`config.mk`:
```
export PLATFORM = ihp-sg13g2
export DESIGN_NAME = scanout_timing_flat
export DESIGN_NICKNAME = d
export VERILOG_FILES = /design/src/rtl/scanout_if.sv /design/src/rtl/scanout_timing.sv /design/src/flat_wrapper.sv
export SDC_FILE = /design/constraint.sdc
export NUM_CORES = 1
export LEC_CHECK = 0
export BUFFER_PORTS_ARGS = -buffer_cell sg13g2_buf_2
export CORE_UTILIZATION = 35
export CTS_BUF_LIST = sg13g2_buf_8
export DETAILED_ROUTE_END_ITERATION = 16
export MAX_ROUTING_LAYER = Metal4
export PLACE_DENSITY = 0.65
export SLEW_MARGIN = 40
export SYNTH_ARGS = -nofsm -noshare
export SYNTH_HDL_FRONTEND = slang
export SYNTH_SLANG_ARGS = --single-unit
```
`constraint.sdc`:
```
create_clock -name clk -period 1.6 [get_ports clk]
set_clock_uncertainty 0.1 [all_clocks]
set_input_delay 0.16 -clock clk [delete_from_list [all_inputs] [get_ports clk]]
set_output_delay 0.16 -clock clk [all_outputs]
set_load 0.005 [all_outputs]
```
`src/rtl/scanout_if.sv`:
```
// Bundle for the scanout block: framebuffer read port on one side, video
// output pins on the other. The block drives the master modport.
interface scanout_if #(
   parameter int X_W = 9,
   parameter int Y_W = 8
);
   // fb_rd_en qualifies fb_x/fb_y for one clock. There is no ready: the
   // memory accepts every request and returns pixel_in a fixed latency later.
   logic [X_W-1:0] fb_x;
   logic [Y_W-1:0] fb_y;
   logic           fb_rd_en;
   logic [15:0]    pixel_in;
   logic           vid_hsync;
   logic           vid_vsync;
   logic           vid_de;
   logic [15:0]    vid_pixel;
   logic           frame_start;

   modport master (
      output fb_x, fb_y, fb_rd_en,
      input  pixel_in,
      output vid_hsync, vid_vsync, vid_de, vid_pixel, frame_start
   );

   modport slave (
      input  fb_x, fb_y, fb_rd_en,
      output pixel_in,
      input  vid_hsync, vid_vsync, vid_de, vid_pixel, frame_start
   );
endinterface

```
`src/rtl/scanout_timing.sv`:
```
// VGA raster generator that reads a downscaled framebuffer and realigns the
// returned pixel with sync/de so all video pins change on the same clock.
module scanout_timing #(
   parameter int   H_ACTIVE    = 640,
   parameter int   H_FP        = 16,
   parameter int   H_SYNC      = 96,
   parameter int   H_BP        = 48,
   parameter int   V_ACTIVE    = 480,
   parameter int   V_FP        = 10,
   parameter int   V_SYNC      = 2,
   parameter int   V_BP        = 33,
   parameter int   SCALE_SHIFT = 1,
   parameter int   FB_WIDTH    = 320,
   parameter int   FB_HEIGHT   = 240,
   parameter int   RD_LATENCY  = 1,
   parameter logic SYNC_POL    = 1'b0
) (
   input  logic      clk,
   input  logic      rst,
   scanout_if.master bus
);
   localparam int H_TOTAL = H_ACTIVE + H_FP + H_SYNC + H_BP;
   localparam int V_TOTAL = V_ACTIVE + V_FP + V_SYNC + V_BP;
   localparam int HW      = $clog2(H_TOTAL);
   localparam int VW      = $clog2(V_TOTAL);
   localparam int XW      = $clog2(FB_WIDTH);
   localparam int YW      = $clog2(FB_HEIGHT);

   localparam logic [HW-1:0] H_LAST   = HW'(H_TOTAL - 1);
   localparam logic [HW-1:0] H_ACT_C  = HW'(H_ACTIVE);
   localparam logic [HW-1:0] HS_BEG   = HW'(H_ACTIVE + H_FP);
   localparam logic [HW-1:0] HS_END   = HW'(H_ACTIVE + H_FP + H_SYNC);
   localparam logic [VW-1:0] V_LAST   = VW'(V_TOTAL - 1);
   localparam logic [VW-1:0] V_ACT_C  = VW'(V_ACTIVE);
   localparam logic [VW-1:0] VS_BEG   = VW'(V_ACTIVE + V_FP);
   localparam logic [VW-1:0] VS_END   = VW'(V_ACTIVE + V_FP + V_SYNC);
   localparam logic [HW-1:0] X_MAX    = HW'(FB_WIDTH - 1);
   localparam logic [VW-1:0] Y_MAX    = VW'(FB_HEIGHT - 1);

   // Bit positions inside the per-pixel flag bundle carried down the pipe.
   localparam int F_DE    = 0;
   localparam int F_HS    = 1;
   localparam int F_VS    = 2;
   localparam int F_FIRST = 3;

   logic [HW-1:0] h_cnt_q, h_cnt_d;
   logic [VW-1:0] v_cnt_q, v_cnt_d;
   logic          h_wrap, v_wrap;
   logic          active, hs_act, vs_act, first_pix;
   logic [HW-1:0] x_scaled;
   logic [VW-1:0] y_scaled;

   logic [XW-1:0] fb_x_q, fb_x_d;
   logic [YW-1:0] fb_y_q, fb_y_d;
   logic [3:0]    flags_a_q, flags_a_d;

   logic [3:0]    dly_q [RD_LATENCY];
   logic [3:0]    dly_d [RD_LATENCY];
   logic [3:0]    flags_b;

   logic [15:0]   vid_pixel_q, vid_pixel_d;
   logic          vid_de_q, vid_de_d;
   logic          vid_hsync_q, vid_hsync_d;
   logic          vid_vsync_q, vid_vsync_d;
   logic          frame_start_q, frame_start_d;

   // Raster counters: h wraps every line, v advances on each h wrap.
   always_comb begin
      h_wrap  = (h_cnt_q == H_LAST);
      v_wrap  = (v_cnt_q == V_LAST);
      h_cnt_d = h_wrap ? '0 : h_cnt_q + HW'(1);
      v_cnt_d = v_cnt_q;
      if (h_wrap) begin
         v_cnt_d = v_wrap ? '0 : v_cnt_q + VW'(1);
      end
   end

   always_comb begin
      active    = (h_cnt_q < H_ACT_C) && (v_cnt_q < V_ACT_C);
      hs_act    = (h_cnt_q >= HS_BEG) && (h_cnt_q < HS_END);
      vs_act    = (v_cnt_q >= VS_BEG) && (v_cnt_q < VS_END);
      first_pix = (h_cnt_q == '0) && (v_cnt_q == '0);
   end

   // Stage A: address generation; coordinates hold through blanking and are
   // clamped so a mismatched parameter set cannot address past the buffer.
   always_comb begin
      x_scaled  = h_cnt_q >> SCALE_SHIFT;
      y_scaled  = v_cnt_q >> SCALE_SHIFT;
      fb_x_d    = fb_x_q;
      fb_y_d    = fb_y_q;
      if (active) begin
         fb_x_d = (x_scaled > X_MAX) ? XW'(X_MAX) : XW'(x_scaled);
         fb_y_d = (y_scaled > Y_MAX) ? YW'(Y_MAX) : YW'(y_scaled);
      end
      flags_a_d = {first_pix, vs_act, hs_act, active};
   end

   // Stage B: flags wait out the memory read latency.
   always_comb begin
      dly_d[0] = flags_a_q;
      for (int i = 1; i < RD_LATENCY; i++) begin
         dly_d[i] = dly_q[i-1];
      end
      flags_b = dly_q[RD_LATENCY-1];
   end

   // Stage C: output register; pixel is forced to black outside de.
   always_comb begin
      vid_de_d      = flags_b[F_DE];
      vid_pixel_d   = flags_b[F_DE] ? bus.pixel_in : 16'h0000;
      vid_hsync_d   = flags_b[F_HS] ? SYNC_POL : ~SYNC_POL;
      vid_vsync_d   = flags_b[F_VS] ? SYNC_POL : ~SYNC_POL;
      frame_start_d = flags_b[F_FIRST];
   end

   always_ff @(posedge clk) begin
      if (!rst) begin
         h_cnt_q       <= '0;
         v_cnt_q       <= '0;
         fb_x_q        <= '0;
         fb_y_q        <= '0;
         flags_a_q     <= '0;
         for (int i = 0; i < RD_LATENCY; i++) begin
            dly_q[i] <= '0;
         end
         vid_pixel_q   <= '0;
         vid_de_q      <= 1'b0;
         vid_hsync_q   <= ~SYNC_POL;
         vid_vsync_q   <= ~SYNC_POL;
         frame_start_q <= 1'b0;
      end else begin
         h_cnt_q       <= h_cnt_d;
         v_cnt_q       <= v_cnt_d;
         fb_x_q        <= fb_x_d;
         fb_y_q        <= fb_y_d;
         flags_a_q     <= flags_a_d;
         for (int i = 0; i < RD_LATENCY; i++) begin
            dly_q[i] <= dly_d[i];
         end
         vid_pixel_q   <= vid_pixel_d;
         vid_de_q      <= vid_de_d;
         vid_hsync_q   <= vid_hsync_d;
         vid_vsync_q   <= vid_vsync_d;
         frame_start_q <= frame_start_d;
      end
   end

   assign bus.fb_x        = fb_x_q;
   assign bus.fb_y        = fb_y_q;
   assign bus.fb_rd_en    = flags_a_q[F_DE];
   assign bus.vid_pixel   = vid_pixel_q;
   assign bus.vid_de      = vid_de_q;
   assign bus.vid_hsync   = vid_hsync_q;
   assign bus.vid_vsync   = vid_vsync_q;
   assign bus.frame_start = frame_start_q;
endmodule
```
`src/flat_wrapper.sv`:
```
// flat-port wrapper written by rule: the top's interface ports become plain ports
module scanout_timing_flat 
#(
   parameter int   H_ACTIVE    = 640,
   parameter int   H_FP        = 16,
   parameter int   H_SYNC      = 96,
   parameter int   H_BP        = 48,
   parameter int   V_ACTIVE    = 480,
   parameter int   V_FP        = 10,
   parameter int   V_SYNC      = 2,
   parameter int   V_BP        = 33,
   parameter int   SCALE_SHIFT = 1,
   parameter int   FB_WIDTH    = 320,
   parameter int   FB_HEIGHT   = 240,
   parameter int   RD_LATENCY  = 1,
   parameter logic SYNC_POL    = 1'b0
)
  (clk, rst, bus_fb_x, bus_fb_y, bus_fb_rd_en, bus_pixel_in, bus_vid_hsync, bus_vid_vsync, bus_vid_de, bus_vid_pixel, bus_frame_start);
  scanout_if bus_i ();
  input  logic clk;
  input  logic rst;
  output wire logic [$bits(bus_i.fb_x)-1:0] bus_fb_x;
  output wire logic [$bits(bus_i.fb_y)-1:0] bus_fb_y;
  output wire logic [$bits(bus_i.fb_rd_en)-1:0] bus_fb_rd_en;
  input wire logic [$bits(bus_i.pixel_in)-1:0] bus_pixel_in;
  output wire logic [$bits(bus_i.vid_hsync)-1:0] bus_vid_hsync;
  output wire logic [$bits(bus_i.vid_vsync)-1:0] bus_vid_vsync;
  output wire logic [$bits(bus_i.vid_de)-1:0] bus_vid_de;
  output wire logic [$bits(bus_i.vid_pixel)-1:0] bus_vid_pixel;
  output wire logic [$bits(bus_i.frame_start)-1:0] bus_frame_start;
  assign bus_fb_x = bus_i.fb_x;
  assign bus_fb_y = bus_i.fb_y;
  assign bus_fb_rd_en = bus_i.fb_rd_en;
  assign bus_i.pixel_in = bus_pixel_in;
  assign bus_vid_hsync = bus_i.vid_hsync;
  assign bus_vid_vsync = bus_i.vid_vsync;
  assign bus_vid_de = bus_i.vid_de;
  assign bus_vid_pixel = bus_i.vid_pixel;
  assign bus_frame_start = bus_i.frame_start;
  scanout_timing #(.H_ACTIVE(H_ACTIVE), .H_FP(H_FP), .H_SYNC(H_SYNC), .H_BP(H_BP), .V_ACTIVE(V_ACTIVE), .V_FP(V_FP), .V_SYNC(V_SYNC), .V_BP(V_BP), .SCALE_SHIFT(SCALE_SHIFT), .FB_WIDTH(FB_WIDTH), .FB_HEIGHT(FB_HEIGHT), .RD_LATENCY(RD_LATENCY), .SYNC_POL(SYNC_POL)) u_core (.clk(clk), .rst(rst), .bus(bus_i));
endmodule
```
==> results of run 1 <==
state kept, by name, indices dropped and copies added (netlist names), 4 cells and up:
register,flops
u_core.h_cnt_q,10
u_core.bus.fb_y,8
u_core.bus.fb_x,9
u_core.bus.vid_pixel,16
u_core.dly_q,4
u_core.v_cnt_q,10
u_core.dly_d,4
layout by cell type (no fill, tap or decap), types with 10 or more instances in the layout:
| cell type | synthesis | layout |
|---|---|---|
| nor2_1 | 16 | 16 |
| buf_1 | 8 | 13 |
| buf_8 | 2 | 17 |
| nand4_1 | 12 | 12 |
| nand3_1 | 10 | 10 |
| a21oi_1 | 13 | 13 |
| inv_1 | 10 | 25 |
| and2_1 | 39 | 39 |
| nand2_1 | 12 | 12 |
| tiehi | 1 | 65 |
| o21ai_1 | 12 | 12 |
| dlygate4sd3_1 | 0 | 16 |
| mux2_1 | 13 | 13 |
| dfrbpq_1 | 65 | 65 |
| buf_2 | 1 | 57 |
layer usage:
metal | vias to the layer above | GRT usage
Metal1 | 1153 | -
Metal2 | 849 | 0.138
Metal3 | 16 | 0.0804
Metal4 | 0 | 0
Metal5 | - | -
repair_timing:
action | CTS | global route
hold endpoints to repair | 16 | 0
hold buffers | 16 | 0
resized for setup | 0 | 0
stage by stage:
stage | area (um2) | std cells | util
after floorplan | 5520 | 310 | -
after global placement | 5970 | 368 | 0.427
after detailed placement | 5970 | 368 | 0.427
after CTS | 6720 | 416 | 0.480
after global routing | 6720 | 416 | 0.480
final | 6720 | 416 | 0.480
final timing paths:
path / from / end / slack, ns / cells after the start
hold / removal: rst / u_core.bus.vid_vsync / 0.02 / 2
setup / recovery: u_core.h_cnt_q[0] / u_core.v_cnt_q[8] / 0.18 / 5
setup reg to reg: u_core.h_cnt_q[0] / u_core.v_cnt_q[8] / 0.18 / 5
hold reg to reg: u_core.dly_q[0][2] / u_core.bus.vid_vsync / 0.14 / 1
cell families (layout without fill, tap and decap cells):
kind of cell | after synthesis | count (layout) | synth area share
compound gates | 26 | 26 | 0.0477
xor+xnor | 10 | 10 | 0.0287
buf+inv | 23 | 129 | 0.0452
flops | 65 | 65 | 0.629
mux | 13 | 13 | 0.0466
other cells | 1 | 65 | 0.00143
simple gates | 108 | 108 | 0.201
power breakdown:
| group | internal [uW] | switching, uW |
|---|---|---|
| clock network | 799 | 466 |
| logic | 55.1 | 50.9 |
| registers | 2220 | 9.08 |
cell type report:
| class | instances | area share |
|---|---|---|
| Timing Repair Buffer | 87 | 0.132 |
| Multi-Input combinational cell | 157 | 0.244 |
| Sequential cell | 65 | 0.474 |
| Clock buffer | 17 | 0.0597 |
| Inverter | 10 | 0.00810 |
| Tie cell | 65 | 0.0702 |
| Clock inverter | 15 | 0.0122 |
==> results_dict.tcl, run 1 <==
set metrics [dict create \
    insertion_delay_ns 0.22 \
    start_util 0.361 \
    dieHeight_um 155 \
    critical_path_buf_inv_count 1 \
    clock_sinks 65 \
    grt.overflow.total 0 \
    final_max_slew_viol_count 0 \
    ctsLongestPathBuffers 2 \
    cp-start-kind "flop" \
    clkTransAtPathRegs_ns 0.03 \
    placementRows 31 \
    fmax_mhz 706 \
    n_fill_cell 800 \
    finalPower_uw 3610 \
    fin_crit_sh 0.885 \
    avgSynthCellArea_um2 20.6 \
    drive_gt1_frac 0.183 \
    critPathTopFamily "simple AND/OR/NAND/NOR gates" \
    critPathMaxStageDelay_ns 0.31 \
    drc_errors 0 \
    track_usage 0.0734 \
    hold_path.class "input pin to flop" \
    detail_route.wl_per_cell_um 21.1 \
    die_area_um2 24100 \
    regArea_um2 3180 \
    synth_common_cells "dfrbpq_1, and2_1, nor2_1, a21oi_1, mux2_1" \
    peakVddDrop_uv 8340 \
    path_max_fanout 8 \
    area_delta_synth_final_pct 32.8 \
    portBuffers 55 \
    synth_cells 246 \
    vias_per_cell 4.85 \
    cts-root-buf "buf_8" \
    design.portCount 56 \
    antenna_found_initial 0 \
    finalHoldViolations 0 \
    power.density_nw_per_um2 537 \
    crit_chain "and4_1 -> nand4_1 -> buf_2 -> or3_1 -> a21oi_1" \
    wl_metal4_um 61 \
    cp-end-kind "flop" \
    worst_hold_slack_ns 0.0193 \
    status "finished with violations" \
    wl_metal3_mm 3.72 \
    wl_metal2_mm 4.99 \
    cts_setup_buffers 0 \
    grt_pass1_wl_mm 14.1 \
    tns_ns 0 \
    place_ws_ns 0.212 \
    cp.arrival_ns 1.41 \
    num_antenna_cells 0 \
    tap_cells 0 \
    vias 2018 \
    grt_pass1_vias 2169 \
    critPathRequiredTime_ns 1.59 \
    maxCapViolCount 0 \
    drt-total-wl_mm 8.78 \
    ys_types 26 \
    grt_max_degree 17 \
    p_leak_uw 0.494 \
    numCtsBuffers 17 \
    synthDominantCellAreaShare 0.629 \
    finalSetupViolations 0 \
    rsz0062_at_grt "false" \
    crit_type "flop to flop" \
    worst_slack_ns 0.184 \
    h-tree-depth 4 \
    fin_nets 421 \
    drv_fanout 1 \
    firstDrtPassIters 4 \
    crit_path_top_delay_cell "nand4_1" \
    cts_tree "done" \
    multi_input_area_um2 1640 \
    ys_seq_area_frac 0.629 \
    worst_pin_slew_ns 0.348 \
    syn_area_um2 5060 \
    violations "fanout limit" \
    dp.final_hpwl_mm 6.50 \
    yosysWarnings 1 \
    post-synth-top-count-cell "dfrbpq_1" \
    synth.largest_area_cell "dfrbpq_1" \
    ys.flop_type "dfrbpq_1" \
    highest-signal-layer "Metal4" \
    relSlewSlack 0.861 \
    ant_nets 0 \
    core_area_um2 14000 \
    die_x_um 155 \
    yosys-top-cells-area "dfrbpq_1, and2_1, mux2_1" \
    drt-initial-drc-count 78 \
    synth_seq_cells 65 \
    place_congestion 0.549 \
    period_needed_ns 1.42 \
]
(Power assumes the default switching activity.)
==> run 2, diff against run 1 <==
Settings changed: RECOVER_POWER set to 25.
==> run 2 against run 1 <==
Global-route usage unchanged. Die area unchanged. Worst setup slack about the same. The flow still finishes with violations (fanout limit). Highest routed layer unchanged. Sequential power about the same. Utilization down 0.23 points. Via count up 0.45%. Count of clock-buffer cells in the layout unchanged. Final area down 0.49%.
==> results_dict.tcl, run 2 (synthesis gave the netlist of run 1 again) <==
set metrics [dict create \
    critPathRequiredTime_ns 1.59 \
    path_max_fanout 8 \
    dp.cells 368 \
    period_needed_ns 1.42 \
    track_usage 0.0734 \
    tns_ns 0 \
    violations "fanout limit" \
    tap_cells 0 \
    rsz0062_at_grt "false" \
    fin_nets 421 \
    clkTransAtPathRegs_ns 0.03 \
    cp.arrival_ns 1.41 \
    crit_path_top_delay_cell "nand4_1" \
    critPathMaxStageDelay_ns 0.31 \
    drt-initial-drc-count 76 \
    ctsLongestPathBuffers 2 \
    crit_chain "and4_1 -> nand4_1 -> buf_2 -> or3_1 -> a21oi_1" \
    wl_metal4_um 69 \
    num_antenna_cells 0 \
    numCtsBuffers 17 \
    place_congestion 0.549 \
    final_max_slew_viol_count 0 \
    fmax_mhz 706 \
    die_area_um2 24100 \
    highest-signal-layer "Metal4" \
    cts_tree "done" \
    core_area_um2 14000 \
    final_cell_mix "dfrbpq_1, tiehi, and2_1, buf_2, buf_1" \
    antenna_found_initial 0 \
    drv_fanout 1 \
    critical_path_buf_inv_count 1 \
    clock_sinks 65 \
    critPathTopFamily "simple AND/OR/NAND/NOR gates" \
    design.portCount 56 \
    h-tree-depth 4 \
    finalHoldViolations 0 \
    cp-end-kind "flop" \
    firstDrtPassIters 4 \
    cts-root-buf "buf_8" \
    vias_per_cell 4.87 \
    portBuffers 55 \
    drt-total-wl_mm 8.74 \
    finalSetupViolations 0 \
    drc_errors 0 \
    grt_pass1_vias 2169 \
    grt_pass1_wl_mm 14.1 \
    detail_route.wl_per_cell_um 21.0 \
    dp.final_hpwl_mm 6.50 \
    die_x_um 155 \
    worst_pin_slew_ns 0.348 \
    peakVddDrop_uv 8630 \
    final-instance-count-excl-fill 416 \
    power.density_nw_per_um2 539 \
    grt.overflow.total 0 \
    fin_crit_sh 0.885 \
    area_delta_synth_final_pct 32.2 \
    ant_nets 0 \
    hold_path.class "input pin to flop" \
    relSlewSlack 0.861 \
    largest_reg_flops 16 \
    crit_type "flop to flop" \
    start_util 0.361 \
    dieHeight_um 155 \
    drive_gt1_frac 0.139 \
    wl_metal2_mm 4.94 \
    cp-start-kind "flop" \
    vias 2027 \
    maxCapViolCount 0 \
    wl_metal3_mm 3.72 \
    insertion_delay_ns 0.22 \
    placementRows 31 \
    p_leak_uw 0.493 \
    status "finished with violations" \
    grt_max_degree 17 \
]
## run 2: area by class of cell
type                       instances  area (um2)
clock buffer                      17         401
tie                               65         472
clock inverter                    15        81.6
inverter                          10        54.4
timing repair buffer              87         855
multi-input combinational        157        1640
fill                             815        7320
sequential                        65        3180
## run 2: worst paths after layout
path | from | end | slack, ns | cells after the start
max | u_core.h_cnt_q[0] | u_core.v_cnt_q[8] | 0.18 | 5
max reg2reg | u_core.h_cnt_q[0] | u_core.v_cnt_q[8] | 0.18 | 5
min | rst | u_core.bus.vid_vsync | 0.06 | 2
min reg2reg | u_core.dly_q[0][2] | u_core.bus.vid_vsync | 0.14 | 1
## run 2: per-stage QoR
stage | utilization | worst slack (ns) | hold slack, ns | total power [uW] | area, um2
after floorplan | - | 0.387 | 0.126 | 2290 | 5520
after global placement | 0.427 | 0.238 | 0.129 | 2330 | 5970
after detailed placement | 0.427 | 0.212 | 0.132 | 2330 | 5970
after CTS | 0.480 | 0.200 | 0.0152 | 3630 | 6720
after global routing | 0.477 | 0.0924 | 0.0622 | 3720 | 6690
final | 0.477 | 0.184 | 0.0634 | 3600 | 6690
## run 2: power by group
part | internal [uW] | switching [uW]
Clock | 799 | 465
Combinational | 52.9 | 50.9
Sequential | 2220 | 8.90
Total | 3080 | 525
## run 2: metal layers
metal   up-vias  track usage
Metal1     1153            -
Metal5        -            -
Metal4        0            0
Metal3       16       0.0804
Metal2      858        0.138
## run 2: what timing repair did
action / in CTS / in global routing
setup buffers: 0 / 0
hold buffers: 16 / 0
hold endpoints to repair: 16 / 0
resized for setup: 0 / 0
endpoints found under the setup margin: 0 / 0
==> run 3, diff against run 2 <==
Settings changed: REMOVE_ABC_BUFFERS set to 1.
==> run 3 against run 2 <==
The run still ends with fanout limit unresolved. Hold slack gained 0.041 ns. Count of clock-buffer cells in the layout stayed put. Final cell count is 0.48% higher. Flip-flop and latch count stayed put. First-iteration DRC count increased by 37%. Routed wire length grew 4.8%. Combinational power is essentially flat. Non-clock buffer count grew 2. Largest power group unchanged. Highest routed layer unchanged.
==> results_dict.tcl, run 3 (synthesis gave the netlist of run 1 again) <==
set metrics [dict create \
    drt-initial-drc-count 104 \
    track_usage 0.0758 \
    crit_type "flop to flop" \
    grt_pass1_wl_mm 14.4 \
    worst_slack_ns 0.194 \
    clkTransAtPathRegs_ns 0.03 \
    finalHoldViolations 0 \
    status "finished with violations" \
    period_needed_ns 1.41 \
    peakVddDrop_uv 9210 \
    firstDrtPassIters 4 \
    hold_path.class "input pin to flop" \
    ant_nets 0 \
    place_congestion 0.582 \
    final-instance-count-excl-fill 418 \
    grt.overflow.total 0 \
    final_cell_mix "dfrbpq_1, tiehi, buf_2, and2_1, buf_1" \
    drv_fanout 1 \
    fmax_mhz 711 \
    regArea_um2 3180 \
    vias 2103 \
    p_leak_uw 0.490 \
    multi_input_area_um2 1640 \
    power.density_nw_per_um2 539 \
    tap_cells 0 \
    final_max_slew_viol_count 0 \
    insertion_delay_ns 0.22 \
    dp.cells 370 \
    antenna_found_initial 0 \
    wl_metal2_mm 4.96 \
    die_x_um 155 \
    numCtsBuffers 17 \
    path_max_fanout 7 \
    cp-start-kind "flop" \
    place_ws_ns 0.206 \
    h-tree-depth 4 \
    wl_metal3_mm 4.10 \
    n_fill_cell 830 \
    worst_pin_slew_ns 0.245 \
    drive_gt1_frac 0.146 \
    die_area_um2 24100 \
    area_delta_synth_final_pct 32.6 \
    fin_crit_sh 0.879 \
    start_util 0.361 \
    vias_per_cell 5.03 \
    wl_metal4_um 107 \
    cts_resized 0 \
    largest_reg_flops 16 \
    drt-total-wl_mm 9.16 \
    violations "fanout limit" \
    finalSetupViolations 0 \
    dp.final_hpwl_mm 6.37 \
    design.portCount 56 \
    fin_nets 423 \
    clock_sinks 65 \
    core_area_um2 14000 \
    cts-root-buf "buf_8" \
    drc_errors 0 \
    placementRows 31 \
    critPathRequiredTime_ns 1.59 \
    cp.arrival_ns 1.40 \
    detail_route.wl_per_cell_um 21.9 \
    finalPower_uw 3620 \
    ctsHoldBuffers 16 \
    relSlewSlack 0.902 \
    num_antenna_cells 0 \
    cp-end-kind "flop" \
    cts_setup_buffers 0 \
    portBuffers 55 \
    maxCapViolCount 0 \
    grt_pass1_vias 2124 \
    cts_tree "done" \
    grt_max_degree 17 \
    ctsLongestPathBuffers 2 \
    fin_util 0.479 \
    rsz0062_at_grt "false" \
    tns_ns 0 \
    dieHeight_um 155 \
]
run 3: changes by cell type in the layout (fill, tap and decap cells not counted), sizes merged:
cell and delta:
buf +2
run 3: where the power goes:
part | switching [uW] | total (uW) | internal (uW)
clock | 479 | 1280 | 800
combinational | 51.6 | 105 | 53.2
sequential | 9.50 | 2230 | 2220
total | 540 | 3620 | 3080
run 3: routing by layer:
layer   track usage  part of all wire  up-vias
Metal3       0.0865              0.45       30
Metal2        0.138              0.54      913
Metal4            0             0.012        0
Metal1            -                 -     1160
Metal5            -                 0        -
run 3: path summary, 6_finish.rpt:
check / startpoint / cells after the start / endpoint / slack [ns]
setup / recovery: u_core.h_cnt_q[1] / 6 / u_core.v_cnt_q[7] / 0.19
hold / removal: rst / 2 / u_core.bus.vid_de / 0.10
setup reg to reg: u_core.h_cnt_q[1] / 6 / u_core.v_cnt_q[7] / 0.19
hold reg to reg: u_core.dly_q[0][1] / 1 / u_core.bus.vid_hsync / 0.14
run 3: through the flow:
step,instance area [um2],hold WS [ns]
floorplan,5350,0.124
global route,6710,0.135
CTS,6730,0.0774
detailed placement,5990,0.140
global placement,5990,0.131
finish,6710,0.104
run 3: layout make-up:
class	instances	area share
inverter	10	0.00812
timing repair buffer	89	0.130
tie	65	0.0703
multi-input combinational	157	0.244
clock buffer	17	0.0598
sequential	65	0.475
clock inverter	15	0.0122
run 3: worst max-delay path, stage by stage, from the launching register on:
cell and delay [ns]:
dfrbpq_1 0.25, and4_1 0.20, nand4_1 0.14, buf_1 0.17, buf_1 0.16, or3_1 0.17
a21oi_1 0.08
